The PDK used here is IHP SG13G2 with a modified .lib file: the timing, capacitance and power values were changed, while the .lef, .gds and wire RC files are unchanged. All results below are for the modified .lib, and differ from what the original PDK gives.

## src/rtl/sprite_pkg.sv

```systemverilog
// Shared types and helpers for the animated sprite-frame selector.
package sprite_pkg;
  typedef enum logic {STAND = 1'b0, WALK = 1'b1} state_t;

  localparam logic DIR_BACK  = 1'b0;
  localparam logic DIR_FRONT = 1'b1;

  // Flattened slot number for a direction and frame (0 = stand, 1..n_walk = walk).
  function automatic int unsigned slot_index(input logic dir, input int unsigned f,
                                             input int unsigned n_walk);
    return (dir ? (n_walk + 1) : 0) + f;
  endfunction
endpackage

```

## src/rtl/sprite_anim_seq.sv

```systemverilog
// Walk-cycle sequencer: stand/walk FSM, frame hold counter, walk index and
// tick-latched direction, reduced to the slot index that drives the pixel mux.
module anim_seq
  import sprite_pkg::*;
#(
  parameter int N_WALK          = 3,
  parameter int TICKS_PER_FRAME = 6,
  parameter int SEL_W           = $clog2(2*(N_WALK+1))
) (
  input  logic             clk25,
  input  logic             rst_n,
  input  logic             tick,
  input  logic             walk,
  input  logic             face_front,
  output logic [SEL_W-1:0] frame_sel,
  output logic             dir_q
);
  localparam int IDX_W = $clog2(N_WALK+1);
  localparam int CNT_W = $clog2(TICKS_PER_FRAME) + 1;

  state_t           r_state, w_state_nxt;
  logic [IDX_W-1:0] r_idx, w_idx_nxt;
  logic [CNT_W-1:0] r_cnt, w_cnt_nxt;
  logic             r_dir, w_dir_nxt;
  int unsigned      w_f;

  always_ff @(posedge clk25 or negedge rst_n) begin
    if (!rst_n) begin
      r_state <= STAND;
      r_idx   <= IDX_W'(1);
      r_cnt   <= '0;
      r_dir   <= DIR_BACK;
    end else begin
      r_state <= w_state_nxt;
      r_idx   <= w_idx_nxt;
      r_cnt   <= w_cnt_nxt;
      r_dir   <= w_dir_nxt;
    end
  end

  always_comb begin
    w_state_nxt = r_state;
    w_idx_nxt   = r_idx;
    w_cnt_nxt   = r_cnt;
    w_dir_nxt   = r_dir;
    if (tick) begin
      w_dir_nxt = face_front;
      case (r_state)
        STAND: if (walk) begin
          w_state_nxt = WALK;
          w_idx_nxt   = IDX_W'(1);
          w_cnt_nxt   = '0;
        end
        WALK: if (!walk) begin
          w_state_nxt = STAND;
          w_idx_nxt   = IDX_W'(1);
          w_cnt_nxt   = '0;
        end else if (r_cnt == CNT_W'(TICKS_PER_FRAME-1)) begin
          // Frame hold expired: advance, wrapping back to the first walk frame.
          w_cnt_nxt = '0;
          w_idx_nxt = (r_idx == IDX_W'(N_WALK)) ? IDX_W'(1) : r_idx + 1'b1;
        end else begin
          w_cnt_nxt = r_cnt + 1'b1;
        end
        default: w_state_nxt = STAND;
      endcase
    end
  end

  always_comb begin
    w_f = (r_state == WALK) ? int'(r_idx) : 0;
  end

  assign frame_sel = SEL_W'(slot_index(r_dir, w_f, N_WALK));
  assign dir_q     = r_dir;
endmodule

```

## src/rtl/sprite_anim_mux.sv

```systemverilog
// Animated sprite-frame selector with registered pixel output.
// Optional ANIM_FREEZE_EN adds a freeze input that masks the animation tick.
module sprite_anim_mux
  import sprite_pkg::*;
#(
  parameter int PIX_W           = 8,
  parameter int N_WALK          = 3,
  parameter int TICKS_PER_FRAME = 6,
  localparam int N_SLOT         = 2*(N_WALK+1),
  localparam int SEL_W          = $clog2(N_SLOT)
) (
  input  logic                    clk25,
  input  logic                    rst_n,
`ifdef ANIM_FREEZE_EN
  input  logic                    freeze,
`endif
  input  logic                    tick,
  input  logic                    walk,
  input  logic                    face_front,
  input  logic [N_SLOT*PIX_W-1:0] pix_in,
  output logic [PIX_W-1:0]        pix_out,
  output logic [SEL_W-1:0]        frame_sel,
  output logic                    dir_q
);
  logic             w_tick;
  logic [SEL_W-1:0] w_sel;

`ifdef ANIM_FREEZE_EN
  assign w_tick = tick & ~freeze;
`else
  assign w_tick = tick;
`endif

  anim_seq #(
    .N_WALK          (N_WALK),
    .TICKS_PER_FRAME (TICKS_PER_FRAME),
    .SEL_W           (SEL_W)
  ) u_seq (
    .clk25      (clk25),
    .rst_n      (rst_n),
    .tick       (w_tick),
    .walk       (walk),
    .face_front (face_front),
    .frame_sel  (w_sel),
    .dir_q      (dir_q)
  );

  always_ff @(posedge clk25 or negedge rst_n) begin
    if (!rst_n) pix_out <= '0;
    else        pix_out <= pix_in[w_sel*PIX_W +: PIX_W];
  end

  assign frame_sel = w_sel;
endmodule

```

## config.mk

```make
export PLATFORM = ihp-sg13g2
export DESIGN_NAME = sprite_anim_mux
export DESIGN_NICKNAME = d
export VERILOG_FILES = /design/src/rtl/sprite_pkg.sv /design/src/rtl/sprite_anim_seq.sv /design/src/rtl/sprite_anim_mux.sv
export SDC_FILE = /design/constraint.sdc
export NUM_CORES = 1
export LEC_CHECK = 0
export BUFFER_PORTS_ARGS = -buffer_cell sg13g2_buf_2
export CELL_PAD_IN_SITES_DETAIL_PLACEMENT = 0
export CELL_PAD_IN_SITES_GLOBAL_PLACEMENT = 1
export CORE_UTILIZATION = 35
export CTS_CLUSTER_SIZE = 8
export DETAILED_ROUTE_END_ITERATION = 12
export GPL_TIMING_DRIVEN = 0
export LIB_FILES = /design/modified/sg13g2_stdcell_typ_1p20V_25C.lib
export PLACE_DENSITY = 0.83
export SETUP_SLACK_MARGIN = 0.05
export SLEW_MARGIN = 15
export SYNTH_ARGS = -nofsm -noshare
export SYNTH_HDL_FRONTEND = slang
export SYNTH_HIERARCHICAL = 1
export SYNTH_SLANG_ARGS = --single-unit
export TNS_END_PERCENT = 100
```

## constraint.sdc

```tcl
create_clock -name clk25 -period 1 [get_ports clk25]
set_clock_uncertainty 0.1 [all_clocks]
set_input_delay 0 -clock clk25 [delete_from_list [all_inputs] [get_ports clk25]]
set_output_delay 0 -clock clk25 [all_outputs]
set_load 0.02 [all_outputs]
```

## ihp-sg13g2_excerpts/config.mk

```make
# Some lines of ihp-sg13g2/config.mk
# A value set with ?= is a default, which the design's own settings replace.
export DONT_USE_CELLS += \
sg13g2_lgcp_1 \
sg13g2_sighold \
sg13g2_slgcp_1 \
sg13g2_dfrbp_2
export MIN_ROUTING_LAYER    ?= Metal2
export MAX_ROUTING_LAYER    ?= Metal5
```

## ihp-sg13g2_excerpts/tech.lef

```lef
# Some lines of ihp-sg13g2/lef/sg13g2_tech.lef
LAYER Metal1
  TYPE ROUTING ;
  DIRECTION HORIZONTAL ;
  PITCH 0.42 ;
  WIDTH 0.16 ;
END Metal1
LAYER Metal2
  TYPE ROUTING ;
  DIRECTION VERTICAL ;
  PITCH 0.48 ;
  WIDTH 0.20 ;
END Metal2
LAYER Metal3
  TYPE ROUTING ;
  DIRECTION HORIZONTAL ;
  PITCH 0.42 ;
  WIDTH 0.20 ;
END Metal3
LAYER Metal4
  TYPE ROUTING ;
  DIRECTION VERTICAL ;
  PITCH 0.48 ;
  WIDTH 0.20 ;
END Metal4
LAYER Metal5
  TYPE ROUTING ;
  DIRECTION HORIZONTAL ;
  PITCH 0.42 ;
  WIDTH 0.20 ;
END Metal5
# Some lines of ihp-sg13g2/lef/sg13g2_stdcell.lef
SITE CoreSite
  CLASS CORE ;
  SIZE 0.48 BY 3.78 ;
END CoreSite
```

## ihp-sg13g2_excerpts/setRC.tcl

```tcl
# Some lines of ihp-sg13g2/setRC.tcl
# Resistance in kohm and capacitance in pF, per um of wire. Final timing uses extracted values instead.
set_layer_rc -layer Metal2 -resistance 2.53519E-03 -capacitance 1.69121E-04
set_layer_rc -layer Metal3 -resistance 1.54329E-03 -capacitance 1.82832E-04
set_layer_rc -layer Metal4 -resistance 6.31424E-04 -capacitance 1.66454E-04
set_layer_rc -layer Metal5 -resistance 6.84051E-04 -capacitance 8.57431E-05
set_wire_rc -signal -resistance 2.07259E-03 -capacitance 1.73072E-04
set_wire_rc -clock -resistance 2.48603E-03 -capacitance 1.44812E-04
```

## ihp-sg13g2_excerpts/modified/cells.lib

```liberty
/* Modified .lib (not the original IHP SG13G2 values) */
/* An excerpt, not the whole library; the values are the modified ones that the flow read. Cells:
   for some kinds of gate, the type with the most total area after synthesis (run 1). It also covers
   part of the worst setup path after layout (run 1). Some of that path's arcs have their delay
   table, with only the index points near the path's slews and loads. Of an arc's conditions, only
   those that set its delay on the path are kept. The other tables are samples, cut to their first
   index points. Other cells, attributes and tables are omitted. */
/* /design/modified/sg13g2_stdcell_typ_1p20V_25C.lib (modified) */
library (sg13g2_stdcell_typ_1p20V_25C) {
  delay_model : table_lookup;
  capacitive_load_unit (1,pf);
  leakage_power_unit : "1pW";
  time_unit : "1ns";
  voltage_unit : "1V";
  nom_voltage : 1.2;
  power_lut_template (POWER_7x7ds1) {
    variable_1 : input_transition_time;
    variable_2 : total_output_net_capacitance;
  }
  lu_table_template (TIMING_DELAY_7x7ds1) {
    variable_1 : input_net_transition;
    variable_2 : total_output_net_capacitance;
  }
  power_lut_template (passive_POWER_7x1ds1) {
    variable_1 : input_transition_time;
  }
  cell (sg13g2_a21oi_1) {
    area : 9.072;
    cell_leakage_power : 70.9757;
    pin (Y) {
      direction : "output";
      function : "!((A1*A2)+B1)";
      timing () {
        related_pin : "A1";
        timing_sense : negative_unate;
        timing_type : combinational;
        cell_rise (TIMING_DELAY_7x7ds1) {
          index_1 ("0.0186, 0.0966, 0.174");
          index_2 ("0.001, 0.0234");
          values ( \
            "0.03659, 0.139388", \
            "0.0566653, 0.164706", \
            "0.0676545, 0.185993" \
          );
        }
      }
    }
    pin (A1) {
      direction : "input";
      capacitance : 0.00364684;
      rise_capacitance : 0.00361296;
      fall_capacitance : 0.00368072;
    }
    pin (A2) {
      direction : "input";
      capacitance : 0.00368988;
      rise_capacitance : 0.00374594;
      fall_capacitance : 0.00363382;
    }
    pin (B1) {
      direction : "input";
      capacitance : 0.00348273;
      rise_capacitance : 0.00356805;
      fall_capacitance : 0.00339743;
    }
  }
  cell (sg13g2_and2_1) {
    area : 9.072;
    cell_leakage_power : 94.9509;
    pin (X) {
      direction : "output";
      function : "(A*B)";
      timing () {
        related_pin : "A";
        timing_sense : positive_unate;
        timing_type : combinational;
        cell_rise (TIMING_DELAY_7x7ds1) {
          index_1 ("0.0186, 0.0966, 0.174");
          index_2 ("0.001, 0.0234");
          values ( \
            "0.0470712, 0.0959082", \
            "0.0699259, 0.119454", \
            "0.0849238, 0.135038" \
          );
        }
      }
    }
    pin (A) {
      direction : "input";
      capacitance : 0.00205947;
      rise_capacitance : 0.00206094;
      fall_capacitance : 0.002058;
    }
    pin (B) {
      direction : "input";
      capacitance : 0.00205426;
      rise_capacitance : 0.0020975;
      fall_capacitance : 0.00201102;
    }
  }
  cell (sg13g2_buf_1) {
    area : 7.2576;
    pin (X) {
      direction : "output";
      function : "A";
      timing () {
        related_pin : "A";
        timing_sense : positive_unate;
        timing_type : combinational;
        cell_rise (TIMING_DELAY_7x7ds1) {
          index_1 ("0.0186, 0.0966");
          index_2 ("0.001, 0.0234");
          values ( \
            "0.0352876, 0.0818736", \
            "0.0589118, 0.105952" \
          );
        }
      }
    }
    pin (A) {
      direction : "input";
      capacitance : 0.00183335;
      rise_capacitance : 0.00185711;
      fall_capacitance : 0.00180958;
    }
  }
  cell (sg13g2_buf_16) {
    area : 45.36;
    cell_leakage_power : 997.481;
    pin (X) {
      direction : "output";
      function : "A";
      timing () {
        related_pin : "A";
        timing_sense : positive_unate;
        timing_type : combinational;
        cell_rise (TIMING_DELAY_7x7ds1) {
          index_1 ("0.0186, 0.0966");
          index_2 ("0.001, 0.3744, 0.624");
          values ( \
            "0.0397384, 0.0922588, 0.123542", \
            "0.0664631, 0.119831, 0.151048" \
          );
        }
      }
      internal_power () {
        related_pin : "A";
        rise_power (POWER_7x7ds1) {
          index_1 ("0.0186, 0.0966, 0.174");
          index_2 ("0.001, 0.3744");
          values ( \
            "0.0827697, 0.0921089", \
            "0.0814681, 0.0879504", \
            "0.082794, 0.0865298" \
          );
        }
      }
    }
    pin (A) {
      direction : "input";
      capacitance : 0.0138104;
      rise_capacitance : 0.014042;
      fall_capacitance : 0.0135788;
    }
  }
  cell (sg13g2_buf_2) {
    area : 9.072;
    pin (X) {
      direction : "output";
      function : "A";
      timing () {
        related_pin : "A";
        timing_sense : positive_unate;
        timing_type : combinational;
        cell_rise (TIMING_DELAY_7x7ds1) {
          index_1 ("0.0186, 0.0966");
          index_2 ("0.0468, 0.078, 0.1296");
          values ( \
            "0.0896034, 0.120677, 0.171762", \
            "0.116953, 0.147992, 0.199042" \
          );
        }
      }
    }
    pin (A) {
      direction : "input";
      capacitance : 0.0021216;
      rise_capacitance : 0.00215703;
      fall_capacitance : 0.00208617;
    }
  }
  cell (sg13g2_dfrbpq_1) {
    area : 48.9888;
    cell_leakage_power : 367.572;
    pin (Q) {
      direction : "output";
      function : "IQ";
      timing () {
        related_pin : "CLK";
        timing_sense : non_unate;
        timing_type : rising_edge;
        cell_rise (TIMING_DELAY_7x7ds1) {
          index_1 ("0.0186, 0.0966");
          index_2 ("0.001, 0.0234, 0.039");
          values ( \
            "0.131302, 0.186107, 0.222492", \
            "0.162862, 0.21815, 0.254633" \
          );
        }
      }
    }
    pin (CLK) {
      direction : "input";
      capacitance : 0.00301895;
      rise_capacitance : 0.00323659;
      fall_capacitance : 0.00276504;
      internal_power () {
        rise_power (passive_POWER_7x1ds1) {
          index_1 ("0.0186, 0.0966, 0.174");
          values ( \
            "0.019111, 0.0184427, 0.0184883" \
          );
        }
      }
    }
    pin (D) {
      direction : "input";
      capacitance : 0.00154739;
      rise_capacitance : 0.00153639;
      fall_capacitance : 0.00155839;
    }
    pin (RESET_B) {
      direction : "input";
      capacitance : 0.00554446;
      rise_capacitance : 0.00555528;
      fall_capacitance : 0.00553543;
    }
    ff (IQ,IQN) {
      clear : "RESET_B'";
      clocked_on : "CLK";
      next_state : "D";
    }
  }
  cell (sg13g2_inv_1) {
    area : 5.4432;
    cell_leakage_power : 44.7323;
    pin (Y) {
      direction : "output";
      function : "!(A)";
      timing () {
        related_pin : "A";
        timing_sense : negative_unate;
        timing_type : combinational;
        cell_rise (TIMING_DELAY_7x7ds1) {
          index_1 ("0.0186, 0.0966");
          index_2 ("0.001, 0.0234");
          values ( \
            "0.0255002, 0.105272", \
            "0.0493934, 0.15795" \
          );
        }
      }
    }
    pin (A) {
      direction : "input";
      capacitance : 0.00278143;
      rise_capacitance : 0.00283162;
      fall_capacitance : 0.00273124;
    }
  }
  cell (sg13g2_mux4_1) {
    area : 38.1024;
    cell_leakage_power : 330.132;
    pin (X) {
      direction : "output";
      function : "(A0*(!S0*!S1))+(A1*(S0*!S1))+(A2*(!S0*S1))+(A3*(S0*S1))";
      timing () {
        related_pin : "S0";
        timing_sense : negative_unate;
        timing_type : combinational;
        when : "(A2 * !A3 * S1)";
        cell_fall (TIMING_DELAY_7x7ds1) {
          index_1 ("0.0966, 0.174");
          index_2 ("0.001, 0.0234, 0.039");
          values ( \
            "0.152378, 0.2049, 0.231117", \
            "0.168795, 0.22126, 0.247192" \
          );
        }
      }
      internal_power () {
        related_pin : "S1";
        rise_power (POWER_7x7ds1) {
          index_1 ("0.0186, 0.0966");
          index_2 ("0.001, 0.0234");
          values ( \
            "0.00706465, 0.00734889", \
            "0.00734338, 0.00768766" \
          );
        }
      }
    }
    pin (A0) {
      direction : "input";
      capacitance : 0.00233722;
      rise_capacitance : 0.00237374;
      fall_capacitance : 0.00230069;
    }
    pin (A1) {
      direction : "input";
      capacitance : 0.00231818;
      rise_capacitance : 0.00235246;
      fall_capacitance : 0.00228391;
    }
    pin (A2) {
      direction : "input";
      capacitance : 0.00233608;
      rise_capacitance : 0.00237115;
      fall_capacitance : 0.00230101;
    }
    pin (A3) {
      direction : "input";
      capacitance : 0.00238796;
      rise_capacitance : 0.00242205;
      fall_capacitance : 0.00235386;
    }
    pin (S0) {
      direction : "input";
      capacitance : 0.00692898;
      rise_capacitance : 0.00825775;
      fall_capacitance : 0.0056002;
    }
    pin (S1) {
      direction : "input";
      capacitance : 0.00421516;
      rise_capacitance : 0.00426157;
      fall_capacitance : 0.00416875;
    }
  }
  cell (sg13g2_nand3b_1) {
    area : 12.7008;
    cell_leakage_power : 95.512;
    pin (Y) {
      direction : "output";
      function : "!(!A_N*B*C)";
      timing () {
        related_pin : "A_N";
        timing_sense : positive_unate;
        timing_type : combinational;
        cell_rise (TIMING_DELAY_7x7ds1) {
          index_1 ("0.0186, 0.0966");
          index_2 ("0.001, 0.0234, 0.039");
          values ( \
            "0.0356901, 0.077675, 0.105841", \
            "0.0574255, 0.0998218, 0.128083" \
          );
        }
      }
    }
    pin (A_N) {
      direction : "input";
      capacitance : 0.00228924;
      rise_capacitance : 0.0023201;
      fall_capacitance : 0.00225837;
    }
    pin (B) {
      direction : "input";
      capacitance : 0.00306228;
      rise_capacitance : 0.00317115;
      fall_capacitance : 0.0029534;
    }
    pin (C) {
      direction : "input";
      capacitance : 0.00307954;
      rise_capacitance : 0.00320448;
      fall_capacitance : 0.00295459;
    }
  }
  cell (sg13g2_nor4_2) {
    area : 21.7728;
    cell_leakage_power : 97.7721;
    pin (Y) {
      direction : "output";
      function : "!(A+B+C+D)";
      timing () {
        related_pin : "A";
        timing_sense : negative_unate;
        timing_type : combinational;
        cell_rise (TIMING_DELAY_7x7ds1) {
          index_1 ("0.0186, 0.0966, 0.174");
          index_2 ("0.001, 0.0468");
          values ( \
            "0.116764, 0.40542", \
            "0.143493, 0.432726", \
            "0.16098, 0.453237" \
          );
        }
      }
    }
    pin (A) {
      direction : "input";
      capacitance : 0.00570129;
      rise_capacitance : 0.00563543;
      fall_capacitance : 0.00576715;
    }
    pin (B) {
      direction : "input";
      capacitance : 0.00565999;
      rise_capacitance : 0.00564281;
      fall_capacitance : 0.00567715;
    }
    pin (C) {
      direction : "input";
      capacitance : 0.00561534;
      rise_capacitance : 0.00564315;
      fall_capacitance : 0.00558753;
    }
    pin (D) {
      direction : "input";
      capacitance : 0.00547863;
      rise_capacitance : 0.00566149;
      fall_capacitance : 0.00529577;
    }
  }
  cell (sg13g2_o21ai_1) {
    area : 9.072;
    cell_leakage_power : 86.1152;
    pin (Y) {
      direction : "output";
      function : "!((A1+A2)*B1)";
      timing () {
        related_pin : "A1";
        timing_sense : negative_unate;
        timing_type : combinational;
        cell_rise (TIMING_DELAY_7x7ds1) {
          index_1 ("0.0186, 0.0966, 0.174");
          index_2 ("0.001, 0.0234");
          values ( \
            "0.0447838, 0.14983", \
            "0.0638834, 0.171541", \
            "0.0763023, 0.190123" \
          );
        }
      }
    }
    pin (A1) {
      direction : "input";
      capacitance : 0.00279839;
      rise_capacitance : 0.00287527;
      fall_capacitance : 0.0027215;
    }
    pin (A2) {
      direction : "input";
      capacitance : 0.0027727;
      rise_capacitance : 0.00292786;
      fall_capacitance : 0.00261754;
    }
    pin (B1) {
      direction : "input";
      capacitance : 0.00266399;
      rise_capacitance : 0.00273868;
      fall_capacitance : 0.0025893;
    }
  }
  cell (sg13g2_or4_1) {
    area : 14.5152;
    cell_leakage_power : 91.8407;
    pin (X) {
      direction : "output";
      function : "(A+B+C+D)";
      timing () {
        related_pin : "A";
        timing_sense : positive_unate;
        timing_type : combinational;
        cell_rise (TIMING_DELAY_7x7ds1) {
          index_1 ("0.0186, 0.0966, 0.174");
          index_2 ("0.001, 0.0234, 0.039");
          values ( \
            "0.064848, 0.131703, 0.174121", \
            "0.106205, 0.172913, 0.215345", \
            "0.134783, 0.202677, 0.244955" \
          );
        }
      }
    }
    pin (A) {
      direction : "input";
      capacitance : 0.0024067;
      rise_capacitance : 0.00241895;
      fall_capacitance : 0.00239445;
    }
    pin (B) {
      direction : "input";
      capacitance : 0.00232235;
      rise_capacitance : 0.00235499;
      fall_capacitance : 0.00228972;
    }
    pin (C) {
      direction : "input";
      capacitance : 0.00229188;
      rise_capacitance : 0.00233929;
      fall_capacitance : 0.00224448;
    }
    pin (D) {
      direction : "input";
      capacitance : 0.00221553;
      rise_capacitance : 0.00231251;
      fall_capacitance : 0.00211855;
    }
  }
  cell (sg13g2_xnor2_1) {
    area : 14.5152;
    cell_leakage_power : 97.3835;
    pin (Y) {
      direction : "output";
      function : "!(A^B)";
      timing () {
        related_pin : "A";
        timing_sense : non_unate;
        timing_type : combinational;
        cell_rise (TIMING_DELAY_7x7ds1) {
          index_1 ("0.0186, 0.0966, 0.174");
          index_2 ("0.001, 0.0234, 0.039");
          values ( \
            "0.0500444, 0.171502, 0.254239", \
            "0.0753828, 0.201096, 0.284169", \
            "0.0911234, 0.226658, 0.310448" \
          );
        }
      }
    }
    pin (A) {
      direction : "input";
      capacitance : 0.00668993;
      rise_capacitance : 0.00672943;
      fall_capacitance : 0.00665043;
    }
    pin (B) {
      direction : "input";
      capacitance : 0.00605509;
      rise_capacitance : 0.00608044;
      fall_capacitance : 0.00602974;
    }
  }
}
```

# results with the modified .lib
* After elaboration in Yosys (flattened, before gate mapping)
Index checks and enable logic that the tools add are counted.
** Storage, ports and cells
- Output and inout bits :: 12
- Register bits :: 16
- Memory bits (read-only) :: 0
- Bits in latches :: 0
- Word-level logic and storage cells :: 28
- Bits of input ports :: 69
- Bits in writable memories :: 0
- Memories kept :: 0
** Cells by class
- $lt $le $gt $ge :: 0
- Bitwise gates (word level) :: 1
- Multipliers :: 0
- Add/sub/neg operators :: 3
- Shift-type cells :: 1
- Divide/modulo/power cells :: 0
- Multiplexer cells :: 12
- Reductions and logical operators :: 2
- Equal/unequal tests :: 4
** Operators by type and width (count)
- variable part select 64 x 7 -> 8 bit :: 1
- 2-to-1 mux 4 bit :: 3
- 2-to-1 mux 2 bit :: 5
- one-hot mux 4 bit (2 select lines) :: 1
- adder 4 x 1 -> 4 bit (second input constant) :: 1
- equality test 4 x 3 -> 1 bit (second input constant) :: 1
- one-hot mux 2 bit (2 select lines) :: 1
- adder 3 bit :: 1
- 2-to-1 mux 3 bit :: 1
- inequality test 3 bit (second input constant) :: 1
- AND reduction 3 bit :: 1
- adder 2 x 1 -> 2 bit (second input constant) :: 1
- equality test 2 bit (second input constant) :: 1
- inequality test 2 bit (second input constant) :: 1
- AND reduction 2 bit :: 1
- 2-to-1 mux 1 bit :: 1
- NOT 1 bit :: 1

* Longest topological paths before layout
Gate-level depths: netlist (run 1).
- Depth in word-level cells :: 5
- Gate-level depth with buffers :: 6
- Depth with buffers taken out :: 4

* Modules after synthesis
The synthesis (run 1) kept the hierarchy.
** By module, submodules not included
- sprite_anim_mux :: sequential area each 391.9 um^2, area an instance 1273.7 um^2, cells each 37, times used 1
- anim_seq :: sequential area each 391.9 um^2, area an instance 769.3 um^2, cells each 42, times used 1

* Worst setup path before layout (run 1)
No wires, ideal clock.
- Path type :: register to register
- Start point :: register u_seq.r_state
- End point :: register pix_out[0]
- Arrival time :: 656 ps
- Required time :: 801 ps
- Period minus slack after synthesis :: 855 ps
- Slack :: 145 ps
- Cell stages (with the launch flop) :: 5
- Setup time :: 99 ps
- Buffers on the path :: 2
- Cell sequence :: dfrbpq_1 -> buf_8 -> nor2b_1 -> buf_1 -> mux2_1
** On the way
- Longest elaborated chain between the ends :: 3
** RTL lines
- start: declaration :: RTL line sprite_anim_seq.sv:21 : state_t r_state, w_state_nxt;
- start signal: assignment :: RTL line sprite_anim_seq.sv:34 : r_state <= w_state_nxt;
- 2-to-1 mux 2 bit :: RTL line sprite_anim_seq.sv:71 : w_f = (r_state == WALK) ? int'(r_idx) : 0;
- adder 3 bit :: RTL line sprite_pkg.sv:11 : return (dir ? (n_walk + 1) : 0) + f;
- net frame_sel[0] :: RTL line sprite_anim_mux.sv:22 : output logic [SEL_W-1:0] frame_sel,
- variable part select 64 x 7 -> 8 bit :: RTL line sprite_anim_mux.sv:50 : else pix_out <= pix_in[w_sel*PIX_W +: PIX_W];
- end signal: assignment :: RTL line sprite_anim_mux.sv:50
- end: declaration :: RTL line sprite_anim_mux.sv:21 : output logic [PIX_W-1:0] pix_out,
The timed path passes the listed nets, and every way through them passes these cells.
A chain may end at the register's enable or synchronous reset.

* Final worst setup path (run 1)
- Start point :: register u_seq.r_dir, in the netlist u_seq/dir_q
- End point :: register pix_out[1]
** On the way
- Longest elaborated chain between the ends :: 3
** RTL lines
- start: declaration :: RTL line sprite_anim_seq.sv:24 : logic r_dir, w_dir_nxt;
- start signal: assignment :: RTL line sprite_anim_seq.sv:37 : r_dir <= w_dir_nxt;
- 2-to-1 mux 3 bit :: RTL line sprite_pkg.sv:11
- adder 3 bit :: RTL line sprite_pkg.sv:11
- variable part select 64 x 7 -> 8 bit :: RTL line sprite_anim_mux.sv:50
No other way between the ends.

* The excerpt's cells in the synthesized netlist (run 1)
** Instances and area
- dfrbpq_1 :: count 16, area of all instances 783.8 um^2
- mux4_1 :: count 16, area of all instances 609.6 um^2
- buf_16 :: count 2, area of all instances 90.7 um^2
- nand3b_1 :: count 4, area of all instances 50.8 um^2
- o21ai_1 :: count 3, area of all instances 27.2 um^2
- nor4_2 :: count 1, area of all instances 21.8 um^2
- a21oi_1 :: count 2, area of all instances 18.1 um^2
- and2_1 :: count 2, area of all instances 18.1 um^2
- buf_1 :: count 2, area of all instances 14.5 um^2
- or4_1 :: count 1, area of all instances 14.5 um^2
- xnor2_1 :: count 1, area of all instances 14.5 um^2
- inv_1 :: count 1, area of all instances 5.4 um^2
- other types (13) :: count 28, area of all instances 373.8 um^2
- all cells :: count 79, area of all instances 2043.0 um^2

* Slew, load and delay along the final worst setup path (run 1)
Extracted parasitics: loads include the wires, and delays are computed at the effective capacitance, not at the whole load.
** Start of the path
- Path type :: register to register
- Clock arrival at the launching flip-flop :: 0.1248 ns
** Arc by arc
- dfrbpq_1 :: arc CLK to Q, edges rise to rise, wire delay to the input 0.0000 ns, input transition 0.0267 ns, load 0.0102 pF, arc delay 0.1570 ns, output arrival 0.2818 ns
- buf_1 :: arc A to X, edges rise to rise, wire delay to the input 0.0001 ns, input transition 0.0427 ns, load 0.0178 pF, arc delay 0.0775 ns, output arrival 0.3595 ns
- buf_16 :: arc A to X, edges rise to rise, wire delay to the input 0.0002 ns, input transition 0.0570 ns, load 0.0793 pF, arc delay 0.0636 ns, output arrival 0.4233 ns
- buf_16 :: arc A to X, edges rise to rise, wire delay to the input 0.0009 ns, input transition 0.0241 ns, load 0.0266 pF, arc delay 0.0451 ns, output arrival 0.4693 ns
- buf_2 :: arc A to X, edges rise to rise, wire delay to the input 0.0002 ns, input transition 0.0147 ns, load 0.0785 pF, arc delay 0.1185 ns, output arrival 0.5880 ns
- mux4_1 :: arc S0 to X, edges rise to fall, wire delay to the input 0.0017 ns, input transition 0.1172 ns, load 0.0043 pF, arc delay 0.1645 ns, output arrival 0.7542 ns
- mux2_1 :: arc A1 to X, edges fall to fall, wire delay to the input 0.0000 ns, input transition 0.0274 ns, load 0.0059 pF, arc delay 0.0760 ns, output arrival 0.8302 ns
** At the end point
- Arrival time :: 0.8303 ns
- Required time :: 0.9258 ns
- Slack :: 0.0955 ns

# results with the modified .lib
==> summary.txt, run 1 <==
Run status
  – Status: finished, final reports clean

Detailed routing
  – Drt pass-1 iters: 4
  – WL per Instance: 30.9 um
  – Antenna-violating nets left: 0
  – DR vias: 984
  – Metal3 wire len: 2870 um
  – Drt initial violations: 45
  – DR vias/cell: 5.62
  – DRC viols: 0
  – Total wire length: 5410 um
  – DR WL Metal4: 28 um
  – Metal2 Wirelength: 2510 um

STA
  – Min Tclk post-route: 904 ps
  – Final Max Slew Viols: 0
  – Final Hold Viols: 0
  – Slew Limit Headroom: 92.8%
  – Unrepaired setup endpoints after global routing: false
  – Fmax: 1110 MHz
  – Fin crit share: 90.4%
  – Final worst setup slack: 95.5 ps
  – Worst slew pin tran: 180 ps
  – Final setup viols: 0
  – Setup_tns: 0 ps
  – Max-fanout violation count: 0
  – Worst hold slack: 6.10 ps

Logic synthesis
  – Synth top area share: 38.4%
  – Post-synthesis mux area share: 38.8%
  – Sequential fraction of the synthesis area: 38.4%
  – Post-Synthesis Cell Area: 2040 um2
  – Yosys cell types: 25
  – Largest cells by area after synthesis: dfrbpq_1 38%, mux4_1 30%, mux2_1 8.0%
  – Synth Instances: 79
  – Syn_area_per_cell: 25.9 um2
  – Simple logic cell fraction of the synthesized area: 11.2%
  – Main combinational cell family by area after synthesis: multiplexers
  – Cell accounting for the most synthesized area: dfrbpq_1
  – Number of synthesized register bits: 16
  – Synthesized net count: 148
  – XOR/XNOR Fraction of Synth Area: 1.42%
  – Synth warn: 4
  – Main flop type after synthesis: dfrbpq_1
  – Compound-Gate Fraction of Synth Area: 2.22%

Setup path
  – Worst path top cell family by delay: buffers and inverters
  – Critical R2R Launch: u_seq/dir_q$_DFFE_PN0P_
  – Startpoint Class: flip-flop
  – R2R depth: 6
  – Levels on crit path: 6
  – Crit Path Category: flip-flop to flip-flop
  – Worst setup startpoint: u_seq/dir_q$_DFFE_PN0P_
  – R2r setup slk: 100 ps
  – Max Fanout on Critical Path: 8
  – Worst Setup EP: pix_out[1]$_DFF_PN0_
  – Buf+Inv Stages, Crit Path: 4
  – CP Capture Type: flip-flop
  – Crit-path slowest cell: dfrbpq_1
  – Worst Path Arrival: 830 ps
  – Required @ worst endpoint: 930 ps
  – CP most frequent cell: buf_16
  – Reg2Reg Capture Point: pix_out[1]$_DFF_PN0_
  – CP peak stage delay: 160 ps
  – Crit path cell chain: buf_1 > buf_16 > buf_16 > buf_2 > mux4_1 > mux2_1

Floorplanning
  – Tapcell Cnt: 0
  – DIE AREA: 12,400 um2
  – Die Ht: 111 um
  – Core area: 5450 um2
  – Initial Utilization: 37.5%
  – Die W: 111 um
  – FP Rows: 19
  – IO Pins: 81

CTS
  – CTS root buffer: buf_4
  – CTS buffer count: 5
  – H-tree Lvls: 2
  – Clock transition at path regs: 30 ps
  – CTS max path bufs: 2
  – Skew-Pair Late Insertion Delay: 120 ps
  – CTS Sinks: 16
  – CTS tree: built

Global route
  – Number of global-route vias before repair: 1,163
  – Largest net degree at the start of global routing: 9
  – Initial antenna violation count: 0
  – Total global routing overflow: 0
  – GRT Util Overall: 6.34%
  – First-pass GRT wire length: 8220 um

Layout
  – Fin cells: 175
  – N_diodes: 0
  – Share of layout cells above drive strength 1: 53.7%
  – Commonest non-fill, non-tap cell in the layout: buf_2
  – Utilization after layout: 54.5%
  – Layout area overhead: 45.4%
  – Most frequent cells in the layout: 82 x buf_2, 16 x mux4_1, 16 x dfrbpq_1, 9 x mux2_1, 7 x buf_4
  – Nets: 246
  – Number of fillers in the final layout: 296

Power
  – Leak: 0.118 uW
  – Maximum vdd drop: 3430 uV
  – Pwr per Cell Area: 842 nW/um2

Placement
  – Placer congestion estimate: 0.643
  – Detailed Place HPWL: 4560 um
  – Setup Slack @ Placement: 3.86 ps
  – Placed Cells: 163
  – Port bufs: 80

Job
  – Total of max-cap violations: 0

Min path
  – HP Class: input pin to flip-flop
  – Cell depth of the worst min-delay path: 3
[worst min-delay path: cells and delay by family]
kind | cells | cell delay [ps]
muxes | 2 | 140
buffers and inverters | 1 | 40
[where the power goes]
part | internal (uW) | total [uW] | switching (uW)
sequential | 1640 | 1670 | 22.6
combinational | 324 | 483 | 159
clock | 207 | 352 | 145
total | 2170 | 2500 | 327
[cell families after synthesis]
kind of cell | count (synthesis)
mux | 26
simple gates | 22
flops | 16
buf+inv | 8
compound gates | 5
xor+xnor | 2
[state kept, by name, summed over array words and instances (netlist names)]
signal,count
u_seq/dir_q,1
u_seq/r_state,1
pix_out,8
u_seq/r_idx,2
u_seq/r_cnt,4
[Yosys cell counts (3+ instances only)]
| cell type | count |
|---|---|
| nand2_1 | 3 |
| nand2b_1 | 3 |
| nand3b_1 | 4 |
| dfrbpq_1 | 16 |
| o21ai_1 | 3 |
| mux4_1 | 16 |
| mux2_1 | 9 |
[layout make-up]
type / count / area, um2 / share of cell area (%)
flip-flops and latches: 16 / 784 / 26.4
multi-input cells: 55 / 1100 / 36.9
clock buffers: 5 / 72.6 / 2.44
repair buffers: 91 / 855 / 28.8
inverters: 1 / 5.44 / 0.183
plain buffers: 7 / 158 / 5.31
[through the flow]
stage	total power, uW	cell area, um2
after floorplan	1960	2040
after global placement	2130	2770
after detailed placement	2150	2800
after CTS	2520	2950
after global routing	2580	2970
final	2500	2970
[what timing repair did]
action / 4_1_cts / 5_1_grt
pin swaps: 0 / 1
endpoints found under the hold margin: 6 / 0
hold buffers: 5 / 0
endpoints found under the setup margin: 6 / 8
setup buffers: 0 / 2
gates resized for setup: 1 / 1
[worst min-delay path by stage]
stage | from | end | slack [ps]
floorplan | rst_n | pix_out[0]$_DFF_PN0_ | -20
detailed placement | face_front | u_seq/dir_q$_DFFE_PN0P_ | 40
finish | pix_in[37] | pix_out[5]$_DFF_PN0_ | 6
global placement | face_front | u_seq/dir_q$_DFFE_PN0P_ | 40
global route | pix_in[35] | pix_out[3]$_DFF_PN0_ | 2
CTS | pix_in[32] | pix_out[0]$_DFF_PN0_ | 2
[routing by layer]
| layer | global-route usage, % | share of wire, % | up-vias |
|---|---|---|---|
| Metal5 | 0 | 0 | - |
| Metal1 | - | - | 535 |
| Metal3 | 11.8 | 53 | 10 |
| Metal2 | 13.7 | 46 | 439 |
| Metal4 | 0.0778 | 0.52 | 0 |
Note: power is estimated with default switching activity, not from simulation.
==> run 2: changes to the inputs <==
--- a/config.mk
+++ b/config.mk
@@ -13,6 +13,7 @@
 export DETAILED_ROUTE_END_ITERATION = 12
 export GPL_TIMING_DRIVEN = 0
 export LIB_FILES = /design/modified/sg13g2_stdcell_typ_1p20V_25C.lib
+export MAX_ROUTING_LAYER = Metal4
 export PLACE_DENSITY = 0.83
 export SETUP_SLACK_MARGIN = 0.05
 export SLEW_MARGIN = 15
# results with the modified .lib
==> run 2 against run 1 <==
Net effect: maximum frequency is 0.11% lower; routed wire length is essentially flat; via count rose by 0.91%; utilization did not move; register-to-register slack barely moved; first-iteration DRC count is 29% lower; critical path depth is the same; die area unchanged; clock-buffer cell count unchanged.
==> summary.txt, run 2 (same netlist as run 1, synthesis figures left out) <==
Power
  – Internal power: 2170 uW (about the same)
  – Gate power share: 19.3% (about the same)
  – Clock power frac: 14.1% (about the same)
  – Total net switching power: 328 uW (+0.23%)
  – Sequential power share: 66.6% (about the same)
  – Maximum vdd drop: 3430 uV (about the same)
  – Sw Share: 13.1% (+0.026 points)
  – Pwr per Cell Area: 843 nW/um2 (about the same)
  – Leak: 0.118 uW (unchanged)

Layout
  – Most frequent cells in the layout: 82 x buf_2, 16 x mux4_1, 16 x dfrbpq_1, 9 x mux2_1, 7 x buf_4
  – Share of layout cells above drive strength 1: 53.7% (unchanged)
  – Nets: 246 (unchanged)
  – Utilization after layout: 54.5% (unchanged)
  – Max reg flops: 8 (unchanged)
  – Reg with most FFs: pix_out
  – Layout area overhead: 45.4% (unchanged)
  – Commonest non-fill, non-tap cell in the layout: buf_2
  – Top flop regs: pix_out x8, u_seq/r_cnt x4, u_seq/r_idx x2
  – N_diodes: 0 (unchanged)

STA
  – Final Hold Viols: 0 (unchanged)
  – Worst slew pin tran: 179 ps (-0.951 ps)
  – Unrepaired setup endpoints after global routing: false
  – Slew Limit Headroom: 92.9% (about the same)
  – Final setup viols: 0 (unchanged)
  – Fin crit share: 90.5% (+0.098 points)
  – Final Max Slew Viols: 0 (unchanged)
  – Setup_tns: 0 ps (unchanged)
  – Max-fanout violation count: 0 (unchanged)
  – Min Tclk post-route: 905 ps (+0.979 ps)
  – Final worst setup slack: 94.5 ps (-0.979 ps)
  – Fmax: 1100 MHz (-0.11%)

Setup path
  – Buf+Inv Stages, Crit Path: 4 (unchanged)
  – Required @ worst endpoint: 930 ps (about the same)
  – Worst Path Arrival: 830 ps (about the same)
  – Startpoint Class: flip-flop
  – Crit path cell chain: buf_1 > buf_16 > buf_16 > buf_2 > mux4_1 > mux2_1
  – CP Capture Type: flip-flop
  – Max Fanout on Critical Path: 8 (unchanged)
  – Crit-path slowest cell: dfrbpq_1
  – CP most frequent cell: buf_16
  – Worst path top cell family by delay: buffers and inverters
  – Crit Path Category: flip-flop to flip-flop
  – CP peak stage delay: 160 ps (about the same)

CTS
  – CTS tree: built
  – CTS buffer count: 5 (unchanged)
  – H-tree Lvls: 2 (unchanged)
  – CTS root buffer: buf_4
  – Skew-Pair Late Insertion Delay: 130 ps (about the same)
  – CTS Sinks: 16 (unchanged)
  – Clock transition at path regs: 30 ps (about the same)
  – CTS max path bufs: 2 (unchanged)

Detailed routing
  – WL per Instance: 30.9 um (about the same)
  – DR vias/cell: 5.67 (+0.91%)
  – Total wire length: 5400 um (about the same)
  – DRC viols: 0 (unchanged)
  – DR vias: 993 (+0.91%)
  – Drt pass-1 iters: 4 (unchanged)
  – Drt initial violations: 32 (-29%)
  – Antenna-violating nets left: 0 (unchanged)

Floorplanning
  – Die Ht: 111 um (unchanged)
  – Die W: 111 um (unchanged)
  – FP Rows: 19 (unchanged)
  – Core area: 5450 um2 (unchanged)
  – Initial Utilization: 37.5% (unchanged)
  – DIE AREA: 12,400 um2 (unchanged)
  – Tapcell Cnt: 0 (unchanged)
  – IO Pins: 81 (unchanged)

Global route
  – First-pass GRT wire length: 8230 um (+0.17%)
  – GR Layer Usage Metal3: 11.8% (unchanged)
  – Largest net degree at the start of global routing: 9 (unchanged)
  – Number of global-route vias before repair: 1,177 (+1.2%)
  – GRT Util Overall: 8.82% (+2.5 points)
  – Metal2 Use GR: 13.6% (-0.078 points)
  – GRT Max-Usage Layer: Metal2
  – Initial antenna violation count: 0 (unchanged)
  – Grt Metal4 use: 0.117% (+0.039 points)
  – Total global routing overflow: 0 (unchanged)

Run status
  – Status: finished, final reports clean

Placement
  – Detailed Place HPWL: 4560 um (unchanged)
  – Placer congestion estimate: 0.814 (+27%)
  – Port bufs: 80 (unchanged)
  – Setup Slack @ Placement: 3.86 ps (unchanged)

Min path
  – HP Class: input pin to flip-flop

Job
  – Total of max-cap violations: 0 (unchanged)
## run 2: final cells by class
class	count	area, um2
clock buffer	5	72.6
multi-input combinational	55	1100
timing repair buffer	91	855
sequential	16	784
inverter	1	5.44
fill	296	2480
buffer	7	158
## run 2: repair_timing
action	CTS	global route
setup buffers	0	2
pin swaps	0	1
gates resized for setup	1	1
setup endpoints to repair	6	8
hold buffers	5	0
hold endpoints to repair	6	0
## run 2: final timing paths
kind | start | to | slack (ps) | depth (start not counted)
worst max-delay path | u_seq/dir_q$_DFFE_PN0P_ | pix_out[1]$_DFF_PN0_ | 90 | 6
worst min-delay path | pix_in[37] | pix_out[5]$_DFF_PN0_ | 6 | 3
worst max register to register | u_seq/dir_q$_DFFE_PN0P_ | pix_out[1]$_DFF_PN0_ | 90 | 6
worst min register to register | u_seq/r_cnt[0]$_DFFE_PN0P_ | u_seq/r_cnt[0]$_DFFE_PN0P_ | 140 | 2
max in group asynchronous | rst_n | pix_out[7]$_DFF_PN0_ | 690 | 2
min in group asynchronous | rst_n | u_seq/r_cnt[2]$_DFFE_PN0P_ | 80 | 2
## run 2: per-layer routing
layer | wire (um) | vias up
Metal3 | 2860 | 14
Metal4 | 44 | 0
Metal1 | - | 535
Metal2 | 2500 | 444
Metal5 | 0 | -
## run 2: power groups by stage
stage | registers (uW) | clock network (uW) | logic (uW)
after global placement | 1670 | 0 | 457
final | 1670 | 353 | 484
after CTS | 1670 | 363 | 487
after detailed placement | 1680 | 0 | 469
after floorplan | 1700 | 0 | 256
after global routing | 1670 | 394 | 515
## run 2: stage by stage
step / cell area, um2 / power, uW / hold WS, ps / std cells
2_1_floorplan: 2040 / 1960 / -23.4 / 79
3_3_place_gp: 2770 / 2130 / 35.0 / 159
3_5_place_dp: 2800 / 2150 / 35.6 / 163
4_1_cts: 2950 / 2520 / 2.26 / 173
5_1_grt: 2970 / 2580 / 1.89 / 175
6_report: 2970 / 2500 / 5.93 / 175
## run 2: tightest hold or removal path, stage by stage
cell and delay (ps):
buf_2 40, mux4_1 90, mux2_1 50
==> run 3: changes to the inputs <==
--- a/config.mk
+++ b/config.mk
@@ -8,6 +8,7 @@
 export BUFFER_PORTS_ARGS = -buffer_cell sg13g2_buf_2
 export CELL_PAD_IN_SITES_DETAIL_PLACEMENT = 0
 export CELL_PAD_IN_SITES_GLOBAL_PLACEMENT = 1
+export CORE_MARGIN = 17
 export CORE_UTILIZATION = 35
 export CTS_CLUSTER_SIZE = 8
 export DETAILED_ROUTE_END_ITERATION = 12
# results with the modified .lib
==> run 3 against run 2 <==
Net effect: final area up 3.4%; clock-buffer cell count did not move; combinational power increased by 4%; critical endpoint is now u_seq/r_idx[1]$_DFFE_PN0P_.
==> summary.txt, run 3 (same netlist as run 1, synthesis figures left out) <==
CTS
  – CTS max path bufs: 2 (unchanged)
  – H-tree Lvls: 2 (unchanged)
  – CTS root buffer: buf_4
  – CTS buffer count: 5 (unchanged)
  – Clock transition at path regs: 30 ps (about the same)
  – CTS tree: built
  – Skew-Pair Late Insertion Delay: 120 ps (about the same)
  – CTS Sinks: 16 (unchanged)

Run status
  – Status: finished, final reports clean

Detailed routing
  – DR vias/cell: 5.62 (-1.0%)
  – Antenna-violating nets left: 0 (unchanged)
  – DRC viols: 0 (unchanged)
  – WL per Instance: 29.8 um (-3.6%)
  – Drt pass-1 iters: 4 (unchanged)
  – Drt initial violations: 61 (+91%)
  – DR vias: 1,028 (+3.5%)
  – Total wire length: 5450 um (+0.76%)

Power
  – Leak: 0.115 uW (-2.1%)
  – Final Power: 2520 uW (+0.58%)
  – Maximum vdd drop: 5120 uV (+49%)
  – Pwr per Cell Area: 820 nW/um2 (-2.7%)

Placement
  – Port bufs: 80 (unchanged)
  – Detailed Place HPWL: 4600 um (+0.88%)
  – Placer congestion estimate: 0.808 (-0.76%)
  – Setup Slack @ Placement: 7.93 ps (+4.07 ps)

Setup path
  – CP Capture Type: flip-flop
  – R2R depth: 4 (-2)
  – Required @ worst endpoint: 930 ps (about the same)
  – R2r setup slk: 120 ps (+30 ps)
  – Crit path cell chain: inv_2 > or4_1 > nor4_2 > nand3b_1
  – Levels on crit path: 4 (-2)
  – Max Fanout on Critical Path: 4 (-4)
  – Reg2Reg Capture Point: u_seq/r_idx[1]$_DFFE_PN0P_
  – Worst setup startpoint: u_seq/r_cnt[0]$_DFFE_PN0P_
  – Worst Path Arrival: 810 ps (-20 ps)
  – Crit-path slowest cell: or4_1
  – Worst path top cell family by delay: simple AND/OR/NAND/NOR gates
  – Critical R2R Launch: u_seq/r_cnt[0]$_DFFE_PN0P_
  – CP peak stage delay: 220 ps (+60 ps)
  – Buf+Inv Stages, Crit Path: 1 (-3)
  – Worst Setup EP: u_seq/r_idx[1]$_DFFE_PN0P_
  – Startpoint Class: flip-flop
  – Crit Path Category: flip-flop to flip-flop

STA
  – Final Hold Viols: 0 (unchanged)
  – Worst hold slack: 5.87 ps (-0.0582 ps)
  – Setup_tns: 0 ps (unchanged)
  – Final worst setup slack: 120 ps (+25.7 ps)
  – Min Tclk post-route: 880 ps (-25.7 ps)
  – Max-fanout violation count: 0 (unchanged)
  – Fin crit share: 88.0% (-2.6 points)
  – Final setup viols: 0 (unchanged)
  – Unrepaired setup endpoints after global routing: false
  – Final Max Slew Viols: 0 (unchanged)
  – Slew Limit Headroom: 93.1% (+0.27 points)
  – Fmax: 1140 MHz (+2.9%)
  – Worst slew pin tran: 172 ps (-6.83 ps)

Layout
  – Top flop regs: pix_out x8, u_seq/r_cnt x4, u_seq/r_idx x2
  – Nets: 254 (+3.3%)
  – N_diodes: 0 (unchanged)
  – Commonest non-fill, non-tap cell in the layout: buf_2
  – Number of fillers in the final layout: 287 (-3.0%)
  – Share of layout cells above drive strength 1: 51.9% (-1.8 points)
  – Reg with most FFs: pix_out
  – Max reg flops: 8 (unchanged)
  – Most frequent cells in the layout: 81 x buf_2, 16 x mux4_1, 16 x dfrbpq_1, 10 x buf_1
  – Utilization after layout: 56.4% (+1.9 points)
  – Layout area overhead: 50.4%

Floorplanning
  – Initial Utilization: 37.5% (unchanged)
  – DIE AREA: 12,200 um2 (-1.8%)
  – IO Pins: 81 (unchanged)
  – Tapcell Cnt: 0 (unchanged)
  – FP Rows: 19 (unchanged)
  – Core area: 5450 um2 (unchanged)
  – Die W: 110 um (-0.90%)
  – Die Ht: 110 um (-0.90%)

Global route
  – Initial antenna violation count: 0 (unchanged)
  – Total global routing overflow: 0 (unchanged)
  – Number of global-route vias before repair: 1,177 (unchanged)
  – First-pass GRT wire length: 8250 um (+0.27%)
  – Largest net degree at the start of global routing: 9 (unchanged)
  – GRT Util Overall: 8.89% (+0.070 points)

Job
  – Total of max-cap violations: 0 (unchanged)

Min path
  – Cell depth of the worst min-delay path: 3 (unchanged)
  – HP Class: input pin to flip-flop
## run 3: cell count changes in the layout (fill, tap and decap cells not counted), sizes merged
cell,change
dlygate4sd3,+4
buf,+4
## run 3: how the worst min path moves through the flow
stage	from	endpoint
after floorplan	rst_n	pix_out[0]$_DFF_PN0_
after global placement	face_front	u_seq/dir_q$_DFFE_PN0P_
after detailed placement	face_front	u_seq/dir_q$_DFFE_PN0P_
after CTS	pix_in[34]	pix_out[2]$_DFF_PN0_
after global routing	pix_in[40]	pix_out[0]$_DFF_PN0_
final	pix_in[43]	pix_out[3]$_DFF_PN0_
## run 3: area by class of cell
cell class | instances | area, um2 | share of cell area, %
Multi-Input combinational cell | 55 | 1100 | 35.7
Timing Repair Buffer | 99 | 954 | 31.1
Inverter | 1 | 7.26 | 0.236
Sequential cell | 16 | 784 | 25.5
Buffer | 7 | 158 | 5.14
Clock buffer | 5 | 72.6 | 2.36
## run 3: where the power goes
| group | internal, uW | total [uW] | switching (uW) |
|---|---|---|---|
| Clock | 207 | 351 | 144 |
| Sequential | 1640 | 1670 | 21.6 |
| Combinational | 338 | 501 | 163 |
## run 3: repair_timing
item | CTS | global route
gates resized for setup | 1 | 3
setup endpoints to repair | 6 | 8
gates cloned | 0 | 0
hold buffers | 5 | 4
pin swaps | 0 | 3
endpoints found under the hold margin | 5 | 1
setup buffers | 0 | 6
## run 3: routing by layer
metal / vias up / wire, um / track usage [%]
Metal1: 551 / - / -
Metal2: 461 / 2420 / 13.8
Metal3: 16 / 2940 / 11.9
Metal4: 0 / 79 / 0
Metal5: - / 0 / -
## run 3: metrics by stage
| stage | instances | instance area, um2 |
|---|---|---|
| after floorplan | 79 | 2040 |
| after global placement | 159 | 2770 |
| after global routing | 183 | 3070 |
| after CTS | 173 | 2950 |
| after detailed placement | 163 | 2800 |
| final | 183 | 3070 |
## run 3: worst register-to-register path: cells and delay by family, from the launching register on
| kind | cells | stage delay, ps |
|---|---|---|
| flip-flops | 1 | 170 |
| AND/OR/NAND/NOR | 3 | 450 |
| buffers and inverters | 1 | 60 |
